--- config.mk ---
export PLATFORM = ihp-sg13g2
export DESIGN_NAME = mem_arbiter_flat
export DESIGN_NICKNAME = d
export VERILOG_FILES = /design/src/rtl/mem_arbiter_pkg.sv /design/src/rtl/mem_arbiter_if.sv /design/src/rtl/mem_arbiter.sv /design/src/flat_wrapper.sv
export SDC_FILE = /design/constraint.sdc
export NUM_CORES = 1
export LEC_CHECK = 0
export ABC_CLOCK_PERIOD_IN_PS = 1400
export BUFFER_PORTS_ARGS = -buffer_cell sg13g2_buf_2
export CORE_ASPECT_RATIO = 0.7
export CORE_UTILIZATION = 33
export DETAILED_ROUTE_END_ITERATION = 7
export GPL_TIMING_DRIVEN = 0
export PLACE_DENSITY = 0.83
export SYNTH_ARGS = -nofsm -noshare
export SYNTH_HDL_FRONTEND = slang
export SYNTH_SLANG_ARGS = --single-unit
--- constraint.sdc ---
create_clock -name clk -period 1.4 [get_ports clk]
set_clock_uncertainty 0.2 [all_clocks]
set_input_delay 0.07 -clock clk [delete_from_list [all_inputs] [get_ports clk]]
set_output_delay 0.07 -clock clk [all_outputs]
set_load 0.05 [all_outputs]
--- src/rtl/mem_arbiter_pkg.sv ---
// rtl/mem_arbiter_pkg.sv - shared types and requester ids for the two-port RAM arbiter
package memarb_pkg;

  typedef enum logic [1:0] {IDLE, OWN0, OWN1} memarb_state_t;

  localparam logic REQ_CPU = 1'b0;
  localparam logic REQ_AUX = 1'b1;

  function automatic memarb_state_t own_state(input logic id);
    return (id == REQ_AUX) ? OWN1 : OWN0;
  endfunction

endpackage

--- src/rtl/mem_arbiter_if.sv ---
// rtl/mem_arbiter_if.sv - requester and RAM-side signals of the arbiter
interface mem_arbiter_if #(
  parameter int DATA_WIDTH = 32,
  parameter int ADDR_WIDTH = 10
);
  logic                  req0, req1;
  logic                  lock0, lock1;
  logic [ADDR_WIDTH-1:0] addr0, addr1;
  logic                  wr_enable0, wr_enable1;
  logic [DATA_WIDTH-1:0] wr_data0, wr_data1;
  logic                  ack0, ack1;
  logic                  rd_valid0, rd_valid1;
  logic [DATA_WIDTH-1:0] rd_data0, rd_data1;
  logic [ADDR_WIDTH-1:0] mem_addr;
  logic                  mem_wr_enable;
  logic [DATA_WIDTH-1:0] mem_wr_data;
  logic [DATA_WIDTH-1:0] mem_rd_data;

  modport slave (
    input  req0, req1, lock0, lock1, addr0, addr1,
    input  wr_enable0, wr_enable1, wr_data0, wr_data1, mem_rd_data,
    output ack0, ack1, rd_valid0, rd_valid1, rd_data0, rd_data1,
    output mem_addr, mem_wr_enable, mem_wr_data
  );

  modport master (
    output req0, req1, lock0, lock1, addr0, addr1,
    output wr_enable0, wr_enable1, wr_data0, wr_data1, mem_rd_data,
    input  ack0, ack1, rd_valid0, rd_valid1, rd_data0, rd_data1,
    input  mem_addr, mem_wr_enable, mem_wr_data
  );
endinterface

--- src/rtl/mem_arbiter.sv ---
// rtl/mem_arbiter.sv - round-robin arbiter with lock for the single-port data RAM
// MEMARB_FIXED_PRIO_EN: requester 0 always wins conflicts in IDLE.
module mem_arbiter
  import memarb_pkg::*;
#(
  parameter int DATA_WIDTH = 32,
  parameter int ADDR_WIDTH = 10
) (
  input  logic          clk,
  input  logic          rst,
  mem_arbiter_if.slave  bus
);

  memarb_state_t state;
  logic          last;
  logic          grant0, grant1;
  logic          rd_valid0_q, rd_valid1_q;

  always_comb begin
    grant0 = 1'b0;
    grant1 = 1'b0;
    if (!rst) begin
      case (state)
        OWN0:    grant0 = bus.req0;
        OWN1:    grant1 = bus.req1;
        default: begin
          if (bus.req0 && bus.req1) begin
`ifdef MEMARB_FIXED_PRIO_EN
            grant0 = 1'b1;
`else
            grant0 = (last != REQ_CPU);
            grant1 = (last == REQ_CPU);
`endif
          end else begin
            grant0 = bus.req0;
            grant1 = bus.req1;
          end
        end
      endcase
    end
  end

  // Idle bus parks at address 0 with writes disabled.
  always_comb begin
    bus.ack0          = grant0;
    bus.ack1          = grant1;
    bus.mem_addr      = {ADDR_WIDTH{1'b0}};
    bus.mem_wr_enable = 1'b0;
    bus.mem_wr_data   = {DATA_WIDTH{1'b0}};
    if (grant0) begin
      bus.mem_addr      = bus.addr0;
      bus.mem_wr_enable = bus.wr_enable0;
      bus.mem_wr_data   = bus.wr_data0;
    end else if (grant1) begin
      bus.mem_addr      = bus.addr1;
      bus.mem_wr_enable = bus.wr_enable1;
      bus.mem_wr_data   = bus.wr_data1;
    end
  end

  // Masking with rst drops the strobe of a read acked just before reset.
  assign bus.rd_valid0 = rd_valid0_q & ~rst;
  assign bus.rd_valid1 = rd_valid1_q & ~rst;
  assign bus.rd_data0  = bus.mem_rd_data;
  assign bus.rd_data1  = bus.mem_rd_data;

  always_ff @(posedge clk) begin
    if (rst) begin
      state       <= IDLE;
      last        <= REQ_AUX;
      rd_valid0_q <= 1'b0;
      rd_valid1_q <= 1'b0;
    end else begin
      rd_valid0_q <= grant0 & ~bus.wr_enable0;
      rd_valid1_q <= grant1 & ~bus.wr_enable1;
      if (grant0) begin
        last  <= REQ_CPU;
        state <= bus.lock0 ? own_state(REQ_CPU) : IDLE;
      end else if (grant1) begin
        last  <= REQ_AUX;
        state <= bus.lock1 ? own_state(REQ_AUX) : IDLE;
      end else begin
        state <= IDLE;
      end
    end
  end

endmodule

--- src/flat_wrapper.sv ---
// flat-port wrapper written by rule: the top's interface ports become plain ports
module mem_arbiter_flat import memarb_pkg::*;
#(
  parameter int DATA_WIDTH = 32,
  parameter int ADDR_WIDTH = 10
)
  (clk, rst, bus_req0, bus_req1, bus_lock0, bus_lock1, bus_addr0, bus_addr1, bus_wr_enable0, bus_wr_enable1, bus_wr_data0, bus_wr_data1, bus_mem_rd_data, bus_ack0, bus_ack1, bus_rd_valid0, bus_rd_valid1, bus_rd_data0, bus_rd_data1, bus_mem_addr, bus_mem_wr_enable, bus_mem_wr_data);
  mem_arbiter_if #(.DATA_WIDTH(DATA_WIDTH), .ADDR_WIDTH(ADDR_WIDTH)) bus_i ();
  input  logic clk;
  input  logic rst;
  input wire logic [$bits(bus_i.req0)-1:0] bus_req0;
  input wire logic [$bits(bus_i.req1)-1:0] bus_req1;
  input wire logic [$bits(bus_i.lock0)-1:0] bus_lock0;
  input wire logic [$bits(bus_i.lock1)-1:0] bus_lock1;
  input wire logic [$bits(bus_i.addr0)-1:0] bus_addr0;
  input wire logic [$bits(bus_i.addr1)-1:0] bus_addr1;
  input wire logic [$bits(bus_i.wr_enable0)-1:0] bus_wr_enable0;
  input wire logic [$bits(bus_i.wr_enable1)-1:0] bus_wr_enable1;
  input wire logic [$bits(bus_i.wr_data0)-1:0] bus_wr_data0;
  input wire logic [$bits(bus_i.wr_data1)-1:0] bus_wr_data1;
  input wire logic [$bits(bus_i.mem_rd_data)-1:0] bus_mem_rd_data;
  output wire logic [$bits(bus_i.ack0)-1:0] bus_ack0;
  output wire logic [$bits(bus_i.ack1)-1:0] bus_ack1;
  output wire logic [$bits(bus_i.rd_valid0)-1:0] bus_rd_valid0;
  output wire logic [$bits(bus_i.rd_valid1)-1:0] bus_rd_valid1;
  output wire logic [$bits(bus_i.rd_data0)-1:0] bus_rd_data0;
  output wire logic [$bits(bus_i.rd_data1)-1:0] bus_rd_data1;
  output wire logic [$bits(bus_i.mem_addr)-1:0] bus_mem_addr;
  output wire logic [$bits(bus_i.mem_wr_enable)-1:0] bus_mem_wr_enable;
  output wire logic [$bits(bus_i.mem_wr_data)-1:0] bus_mem_wr_data;
  assign bus_i.req0 = bus_req0;
  assign bus_i.req1 = bus_req1;
  assign bus_i.lock0 = bus_lock0;
  assign bus_i.lock1 = bus_lock1;
  assign bus_i.addr0 = bus_addr0;
  assign bus_i.addr1 = bus_addr1;
  assign bus_i.wr_enable0 = bus_wr_enable0;
  assign bus_i.wr_enable1 = bus_wr_enable1;
  assign bus_i.wr_data0 = bus_wr_data0;
  assign bus_i.wr_data1 = bus_wr_data1;
  assign bus_i.mem_rd_data = bus_mem_rd_data;
  assign bus_ack0 = bus_i.ack0;
  assign bus_ack1 = bus_i.ack1;
  assign bus_rd_valid0 = bus_i.rd_valid0;
  assign bus_rd_valid1 = bus_i.rd_valid1;
  assign bus_rd_data0 = bus_i.rd_data0;
  assign bus_rd_data1 = bus_i.rd_data1;
  assign bus_mem_addr = bus_i.mem_addr;
  assign bus_mem_wr_enable = bus_i.mem_wr_enable;
  assign bus_mem_wr_data = bus_i.mem_wr_data;
  mem_arbiter #(.DATA_WIDTH(DATA_WIDTH), .ADDR_WIDTH(ADDR_WIDTH)) u_core (.clk(clk), .rst(rst), .bus(bus_i));
endmodule
Word-level counts from Yosys, hierarchy flattened

Cells that the tools add are included.

Input port bits: 124
Output and inout port bits: 111
Logic and storage cells: 34
Bits in registers: 5

Mux-type cells: 18
Equality and inequality tests: 2
Reductions and logical operators: 2
Bitwise operators: 8

Operator list:

| operator             | count |
|---|---|
| $mux W32             | 2 |
| $mux W10             | 2 |
| $mux W1              | 9 |
| $mux W2              | 3 |
| $and A1 B1 Y1        | 4 |
| $not A1 Y1           | 4 |
| $pmux W1 S2          | 2 |
| $eq A2 B1 Y1 const B | 1 |
| $eq A2 B2 Y1 const B | 1 |
| $reduce_bool A2 Y1   | 1 |
| $logic_and A1 B1 Y1  | 1 |

Depth between registers and ports, before layout

Gate-level depths: netlist (run 1).

Depth after elaboration: 6
Depth in mapped cells: 6
Mapped depth without buffers: 4

Worst setup path before layout (run 1)

Ideal clock, no wire load.

Kind: flip-flop to output port
Start: register u_core.state[0]
End: output bus_mem_wr_data[24]
Path buffers: 2
Setup slack: 0.255 ns
Arrival: 0.875 ns
Cell stages (with the launch flop): 7
Data required time: 1.130 ns
Path through: dfrbpq_1 > nor2b_2 > a21oi_2 > nor3_2 > buf_8 > buf_16 > a21o_1

RTL lines:

| element                                             | line               | text |
|---|---|---|
| start: declaration                                  | mem_arbiter.sv:14  | `memarb_state_t state;` |
| start signal: assignment                            | mem_arbiter.sv:78  | `state <= bus.lock0 ? own_state(REQ_CPU) : IDLE;` |
| start signal: assignment                            | mem_arbiter.sv:81  | `state <= bus.lock1 ? own_state(REQ_AUX) : IDLE;` |
| $eq A2 B2 Y1 / $eq A2 B1 Y1 (equally long branches) | mem_arbiter.sv:23  | `case (state)` |
| $pmux W1 S2 (*)                                     | mem_arbiter.sv:23  |  |
| $mux W1 (*)                                         | mem_arbiter.sv:22  | `if (!rst) begin` |
| net bus_ack0                                        | flat_wrapper.sv:22 | `output wire logic [$bits(bus_i.ack0)-1:0] bus_ack0;` |
| $mux W32 (*)                                        | mem_arbiter.sv:50  | `if (grant0) begin` |
| end: declaration                                    | flat_wrapper.sv:30 | `output wire logic [$bits(bus_i.mem_wr_data)-1:0] bus_mem_wr_data;` |

The timed path passes the listed nets; every way through them passes the cells marked *.

Worst setup path in the final report (run 1)

Start: register u_core.state[0]
End: output bus_mem_addr[6]

Cells in the longest elaborated chain, start to end: 5

Ends and longest elaborated chain:

| element                                             | line               | text |
|---|---|---|
| $eq A2 B2 Y1 / $eq A2 B1 Y1 (equally long branches) | mem_arbiter.sv:23  |  |
| $pmux W1 S2                                         | mem_arbiter.sv:23  |  |
| $mux W1                                             | mem_arbiter.sv:22  |  |
| $mux W10                                            | mem_arbiter.sv:54  | `end else if (grant1) begin` |
| $mux W10 (*)                                        | mem_arbiter.sv:50  |  |
| end: declaration                                    | flat_wrapper.sv:28 | `output wire logic [$bits(bus_i.mem_addr)-1:0] bus_mem_addr;` |

Every way passes the cells marked *; elsewhere a longest branch is shown, timed or not.

==> Implementation_results.wiki, run 1 <==
{| class="wikitable"
! Metric !! Value
|-
| Worst reg2reg path endpoint || u_core.rd_valid0_q$_SDFF_PP0_
|-
| Critical path's most frequent cell || buf_16
|-
| Number of standard cells after synthesis || 236
|-
| Clock tree buffer depth || 2
|-
| Min cycle time layout || 1.43 ns
|-
| Power density of the placed cells || 239 nW/µm²
|-
| Multiplexer share of the synthesized area || 0%
|-
| Tap cell count || 0
|-
| Wire length of the first global-routing pass || 17.3 mm
|-
| Outcome || complete, but fails checks
|-
| Pins over their fanout limit || 0
|-
| Crit path launch type || flip-flop
|-
| Most common cell after layout, fill and taps aside || buf_2
|-
| Part of the Yosys area used for sequential elements || 9.99%
|-
| Biggest area consumer among synthesized cells || a21o_1
|-
| FF/Latch Area || 249 µm²
|-
| Flop2flop setup slack || 0.22 ns
|-
| Cell chain of the critical path || nor2b_2 > a21oi_2 > nor3_2 > buf_8 > buf_16 > buf_16 > buf_16 > a21o_1 > buf_8
|-
| Core footprint || 6990 µm²
|-
| Share of final-layout standard cells stronger than drive strength 1 || 50.7%
|-
| Gr ovfl total || 0
|-
| Remaining routing DRC violations || 0
|-
| Most common flop cell mapped by yosys || dfrbpq_1
|-
| Worst Path Class, Setup || reg -> out
|-
| Yosys Warn Count || 1
|-
| Port bufs || 202
|-
| Maximum frequency from static timing analysis || 698 MHz
|-
| Die Width || 138 µm
|-
| CTS Buf Count || 3
|-
| Fraction of the mapped netlist area in compound gates || 24.0%
|-
| Fraction of synthesized cell area taken by the top area cell type || 22.3%
|-
| Slack of the critical path || -0.0335 ns
|-
| Initial antenna violation count || 0
|-
| Hold crit path type || in -> reg
|-
| Post-place instance area || 4410 µm²
|-
| Max-capacitance violation count || 0
|-
| H-tree lvl count || 1
|-
| # diodes || 0
|-
| CP Capture Type || primary output
|-
| Worst Hold End || u_core.last$_SDFFE_PP1P_
|-
| Detailed Route WL || 12.7 mm
|-
| Clock transition time at the flip-flop clock pins of the worst setup and hold paths || 0.03 ns
|-
| Mean cell area of the mapped netlist || 10.4 µm²
|-
| Most used cells in the layout excluding fill and tap cells || buf_2, buf_1, buf_8, nand2_1, a21o_1
|-
| Count of different cell masters after synthesis || 20
|-
| Post-route fraction of the period consumed by the critical path || 102%
|-
| Total of fill cells in the finished design || 304
|-
| Final GP Congestion || 0.608
|-
| Tightest Pin Transition || 0.176 ns
|-
| Die outline area || 14800 µm²
|-
| Area growth from synthesis to layout || 124%
|-
| Slew HR || 93.0%
|-
| Vias in the first global route || 2233
|-
| Arrival @ worst endpoint || 1.16 ns
|-
| Count of nets left with antenna violations after detail routing || 0
|-
| Detailed-route wire length per cell || 26.8 µm
|-
| Critical Path Fanout Max || 8
|-
| Pleak || 0.169 µW
|-
| Parity-gate share of the synthesized area counting xor and xnor cells || 0%
|-
| Min-Delay Startpoint || bus_req0
|-
| Later-pin clock latency in the skew report || 0.16 ns
|-
| Die H || 107 µm
|-
| Number of instances on the worst hold path || 4
|-
| Num rows || 18
|-
| Total number of vias || 2181
|-
| Cell area after synthesis || 2450 µm²
|-
| Final hold violations || 0
|-
| Multi-input logic area || 1390 µm²
|-
| Setup Viol. Count Final || 23
|-
| Count of cells along the worst register-to-register path || 8
|-
| Finished Cell Area || 5500 µm²
|-
| Total negative setup slack || -0.176 ns
|-
| Routed length on Metal2 || 7.32 mm
|-
| Data required, critical path || 1.13 ns
|-
| Total I/O pin count || 235
|-
| Half-perimeter wire length after detailed placement || 10.3 mm
|-
| Top cells by area in the synthesized netlist || a21o_1, buf_1, nand2_1, nor2_1, dfrbpq_1
|-
| Largest family of logic cells by synthesized area || buffers and inverters
|-
| Worst Hold Slack || 0.00836 ns
|-
| Routed Metal3 length || 5.18 mm
|-
| Metal4 routed wirelength || 234 µm
|-
| Delay of the slowest cell on the worst path || 0.20 ns
|-
| Synthesized-area fraction occupied by and/or/nand/nor cells || 32.3%
|-
| Clock root buffer master || buf_4
|-
| Initial DRC Count || 119
|-
| Final Max Tran Viols || 0
|-
| Source of the worst register-to-register timing path || u_core.state[0]$_SDFF_PP0_
|-
| Unrepaired setup endpoints after global routing || yes
|-
| Number of search-and-repair iterations in the first detailed-routing pass || 4
|-
| Initial core utilization || 35.1%
|-
| Count of nets after finishing || 600
|-
| Synth Register Bits || 5
|-
| Violated checks || setup timing
|-
| TritonCTS Sinks || 5
|-
| Worst IR Drop VDD || 2.09 mV
|-
| All-Layer GR Usage || 10.7%
|-
| Maximum number of pins on one net before global-route repair || 9
|-
| Library cell contributing the largest single delay on the critical path || dfrbpq_2
|-
| CTS tree || done
|-
| Average vias per placed instance || 4.59
|}
flip-flops by register name (all words and copies together), names as in the netlist:
register            count
u_core.rd_valid0_q      1
u_core.state            2
u_core.rd_valid1_q      1
u_core.last             1
metal layers:
metal / vias up / part of all wire [%] / track usage [%]
Metal1: 1156 / - / -
Metal4: 0 / 1.8 / 0
Metal2: 976 / 57 / 29.4
Metal5: - / 0 / 0
Metal3: 49 / 41 / 15.7
synth_stat cells, drive strengths merged, types with 2 or more instances:
cell type	n
dfrbpq	5
a21oi	2
nor2	43
nor2b	8
a21o	43
buf	79
and2	2
o21ai	2
nand2	44
nand2b	4
inv	2
worst max path at each step:
stage                                          start                   to  slack, ns  cells after the start
after floorplan           u_core.state[0]$_SDFF_PP0_  bus_mem_wr_data[24]       0.25                      6
after global placement    u_core.state[0]$_SDFF_PP0_   bus_mem_wr_data[6]       0.19                      7
after detailed placement  u_core.state[0]$_SDFF_PP0_  bus_mem_wr_data[10]      -0.38                      9
after CTS                 u_core.state[0]$_SDFF_PP0_  bus_mem_wr_data[10]      -0.04                      9
after global routing      u_core.state[0]$_SDFF_PP0_  bus_mem_wr_data[10]       -0.1                      9
final                     u_core.state[0]$_SDFF_PP0_      bus_mem_addr[6]      -0.03                      9
where the power goes:
group / switching, µW / internal (µW)
Combinational: 523 / 467
Sequential: 2.66 / 200
Clock: 37.6 / 80.0
layout make-up:
type	instances	share of cell area, %
buffer	79	15.2
clock buffer	3	0.792
clock inverter	1	0.0990
inverter	2	0.198
multi-input combinational	149	25.3
sequential	5	4.52
tie	5	0.660
timing repair buffer	231	53.2
worst max-delay path: cells and delay by family, from the launching register on:
family / cells / cell delay (ns)
compound gates: 2 / 0.17
buf+inv: 5 / 0.43
flops: 1 / 0.20
simple gates: 2 / 0.21
logic make-up after synthesis:
logic type,Yosys count
simple gates,102
buf+inv,81
compound gates,47
flops,5
other cells,1
timing repair:
item / in CTS / in global routing
hold endpoints to repair: 5 / 0
hold buffers: 5 / 0
setup buffers: 8 / 3
gates resized for setup: 105 / 16
endpoints found under the setup margin: 45 / 43
pin swaps: 29 / 9
through the flow:
stage	setup slack [ns]	power, µW	util (%)	std cells
after CTS	-0.0448	1270	76.6	472
after detailed placement	-0.383	981	63.1	455
after global placement	0.187	960	61.7	442
final	-0.0335	1310	78.6	475
after global routing	-0.0981	1360	78.6	475
after floorplan	0.255	715	-	240
No activity file was read; power rests on OpenSTA's default activity.
==> run 2: changes to the inputs <==
--- a/config.mk
+++ b/config.mk
@@ -9,6 +9,7 @@
 export BUFFER_PORTS_ARGS = -buffer_cell sg13g2_buf_2
 export CORE_ASPECT_RATIO = 0.7
 export CORE_UTILIZATION = 33
+export CTS_CLUSTER_DIAMETER = 40
 export DETAILED_ROUTE_END_ITERATION = 7
 export GPL_TIMING_DRIVEN = 0
 export PLACE_DENSITY = 0.83
==> constraint.sdc (replaced) <==
create_clock -name clk -period 1.4 [get_ports clk]
set_clock_uncertainty 0.2 [all_clocks]
set_input_delay 0.14 -clock clk [delete_from_list [all_inputs] [get_ports clk]]
set_output_delay 0.14 -clock clk [all_outputs]
set_load 0.05 [all_outputs]
==> Implementation_results.wiki, run 2 (synthesis gave the netlist of run 1 again) <==
{| class="wikitable"
! Metric !! Value
|-
| Total number of vias || 2263 (was 2181)
|-
| Routed Metal3 length || 5.13 mm (was 5.18 mm)
|-
| Average vias per placed instance || 4.74 (was 4.59)
|-
| Gr ovfl total || 0 (unchanged)
|-
| Library cell contributing the largest single delay on the critical path || dfrbpq_2 (unchanged)
|-
| Pins over their fanout limit || 0 (unchanged)
|-
| Max reg flops || 2 (unchanged)
|-
| Critical path's most frequent cell || buf_16 (unchanged)
|-
| Slack of the critical path || -0.109 ns (was -0.0335 ns)
|-
| Clock tree buffer depth || 2 (unchanged)
|-
| Post-route core utilization || 81.2% (was 78.6%)
|-
| H-tree lvl count || 1 (unchanged)
|-
| Most flops, register || u_core.state (unchanged)
|-
| Violated checks || setup timing (unchanged)
|-
| Max-capacitance violation count || 0 (unchanged)
|-
| Tap cell count || 0 (unchanged)
|-
| Worst Hold Slack || 0.0763 ns (was 0.00836 ns)
|-
| Maximum number of pins on one net before global-route repair || 9 (unchanged)
|-
| Arrival @ worst endpoint || 1.17 ns (was 1.16 ns)
|-
| Min cycle time layout || 1.51 ns (was 1.43 ns)
|-
| Share of final-layout standard cells stronger than drive strength 1 || 52.2% (was 50.7%)
|-
| Count of nets left with antenna violations after detail routing || 0 (unchanged)
|-
| Remaining routing DRC violations || 0 (unchanged)
|-
| Post-route fraction of the period consumed by the critical path || 108% (was 102%)
|-
| Count of nets after finishing || 602 (was 600)
|-
| Area growth from synthesis to layout || 132% (was 124%)
|-
| Data required, critical path || 1.06 ns (was 1.13 ns)
|-
| CP Capture Type || primary output (unchanged)
|-
| Num rows || 18 (unchanged)
|-
| Total I/O pin count || 235 (unchanged)
|-
| Maximum frequency from static timing analysis || 663 MHz (was 698 MHz)
|-
| Die H || 107 µm (unchanged)
|-
| Final hold violations || 0 (unchanged)
|-
| Clock root buffer master || buf_4 (unchanged)
|-
| Number of search-and-repair iterations in the first detailed-routing pass || 4 (unchanged)
|-
| Cell chain of the critical path || nor2b_2 > a21oi_2 > nor3_2 > buf_8 > buf_16 > buf_16 > buf_16 > a21o_1 > buf_8 (unchanged)
|-
| Core footprint || 6990 µm² (unchanged)
|-
| Routed length on Metal2 || 7.70 mm (was 7.32 mm)
|-
| Port bufs || 202 (unchanged)
|-
| Count of cells along the worst register-to-register path || 8 (unchanged)
|-
| Total of fill cells in the finished design || 280 (was 304)
|-
| Die outline area || 14800 µm² (unchanged)
|-
| Setup Viol. Count Final || 41 (was 23)
|-
| Initial DRC Count || 150 (was 119)
|-
| Wire length of the first global-routing pass || 18.3 mm (was 17.3 mm)
|-
| Later-pin clock latency in the skew report || 0.16 ns (about the same)
|-
| Crit path launch type || flip-flop (unchanged)
|-
| Worst IR Drop VDD || 2.28 mV (was 2.09 mV)
|-
| Metal4 routed wirelength || 378 µm (was 234 µm)
|-
| Power density of the placed cells || 240 nW/µm² (was 239 nW/µm²)
|-
| Half-perimeter wire length after detailed placement || 10.3 mm (unchanged)
|-
| Worst Path Class, Setup || reg -> out (unchanged)
|-
| Most common cell after layout, fill and taps aside || buf_2 (unchanged)
|-
| Outcome || complete, but fails checks (unchanged)
|-
| Hold crit path type || in -> reg (unchanged)
|-
| Detailed Route WL || 13.2 mm (was 12.7 mm)
|-
| Pleak || 0.166 µW (was 0.169 µW)
|-
| Critical Path Fanout Max || 8 (unchanged)
|-
| Topmost layer with routed signal wires || Metal4 (unchanged)
|-
| TritonCTS Sinks || 5 (unchanged)
|-
| Vias in the first global route || 2259 (was 2233)
|-
| Tightest Pin Transition || 0.161 ns (was 0.176 ns)
|-
| CTS tree || done (unchanged)
|-
| Initial core utilization || 35.1% (unchanged)
|-
| Die Width || 138 µm (unchanged)
|-
| Number of instances on the worst hold path || 4 (unchanged)
|-
| Most used cells in the layout excluding fill and tap cells || buf_2, buf_1, buf_8, nand2_1, a21o_1 (unchanged)
|-
| Detailed-route wire length per cell || 27.7 µm (was 26.8 µm)
|-
| Final Max Tran Viols || 0 (unchanged)
|-
| Delay of the slowest cell on the worst path || 0.20 ns (about the same)
|-
| Unrepaired setup endpoints after global routing || yes (unchanged)
|-
| Final GP Congestion || 0.608 (unchanged)
|-
| Slew HR || 93.6% (was 93.0%)
|-
| All-Layer GR Usage || 11.4% (was 10.7%)
|-
| Initial antenna violation count || 0 (unchanged)
|-
| # diodes || 0 (unchanged)
|-
| CTS Buf Count || 3 (unchanged)
|-
| Clock transition time at the flip-flop clock pins of the worst setup and hold paths || 0.03 ns (about the same)
|}
run 2: cell count changes in the layout (fill, tap and decap cells not counted):
cell | before | now
buf_2 | 163 | 164
dlygate4sd3_1 | 5 | 4
nor2_1 | 42 | 40
nor2_2 | 1 | 3
buf_1 | 78 | 75
buf_8 | 47 | 51
buf_4 | 11 | 9
buf_16 | 9 | 12
run 2: per-stage QoR:
stage               std cells  setup slack (ns)  TNS (ns)  total power (µW)  area, µm²
finish                    477            -0.109     -3.35              1360       5680
global route              477            -0.179     -6.26              1420       5680
CTS                       475            -0.115     -3.43              1340       5620
detailed placement        455            -0.453    -16.16               981       4410
global placement          442             0.117         0               960       4310
floorplan                 240             0.185         0               715       2480
run 2: final cells by class:
type	instances	area, µm²	area share, %
clock inverters	1	5.44	0.0959
clock buffers	3	43.5	0.767
tie cells	5	36.3	0.639
inverters	2	10.9	0.192
multi-input cells	149	1400	24.6
repair buffers	233	3060	53.9
plain buffers	79	873	15.4
flip-flops and latches	5	249	4.38
run 2: power by group:
part           switching, µW  total [µW]  internal (µW)
registers               2.67         203            200
logic                    536        1040            505
clock network           38.6         119           80.1
run 2: worst paths after layout:
path	from	to	slack [ns]
max	u_core.state[0]$_SDFF_PP0_	bus_mem_wr_data[23]	-0.11
min	rst	u_core.last$_SDFFE_PP1P_	0.08
max reg2reg	u_core.state[0]$_SDFF_PP0_	u_core.rd_valid0_q$_SDFF_PP0_	0.20
min reg2reg	u_core.last$_SDFFE_PP1P_	u_core.last$_SDFFE_PP1P_	0.22
run 2: layer usage:
layer	vias up	track usage, %
Metal1	1162	-
Metal2	1028	32.2
Metal3	73	16.0
Metal5	-	0
Metal4	0	0.168
run 2: critical path: cells and delay by family, from the launching register on:
| family | cells | cell delay [ns] |
|---|---|---|
| AO/OA/AOI/OAI | 2 | 0.17 |
| buffers and inverters | 5 | 0.42 |
| flip-flops | 1 | 0.20 |
| AND/OR/NAND/NOR | 2 | 0.22 |
run 2: timing repair:
action                                 4_1_cts  5_1_grt
resized for setup                          131        9
setup buffers                               12        2
hold buffers                                 4        0
setup endpoints to repair                   45       44
endpoints found under the hold margin        4        0
pin swaps                                   41        9
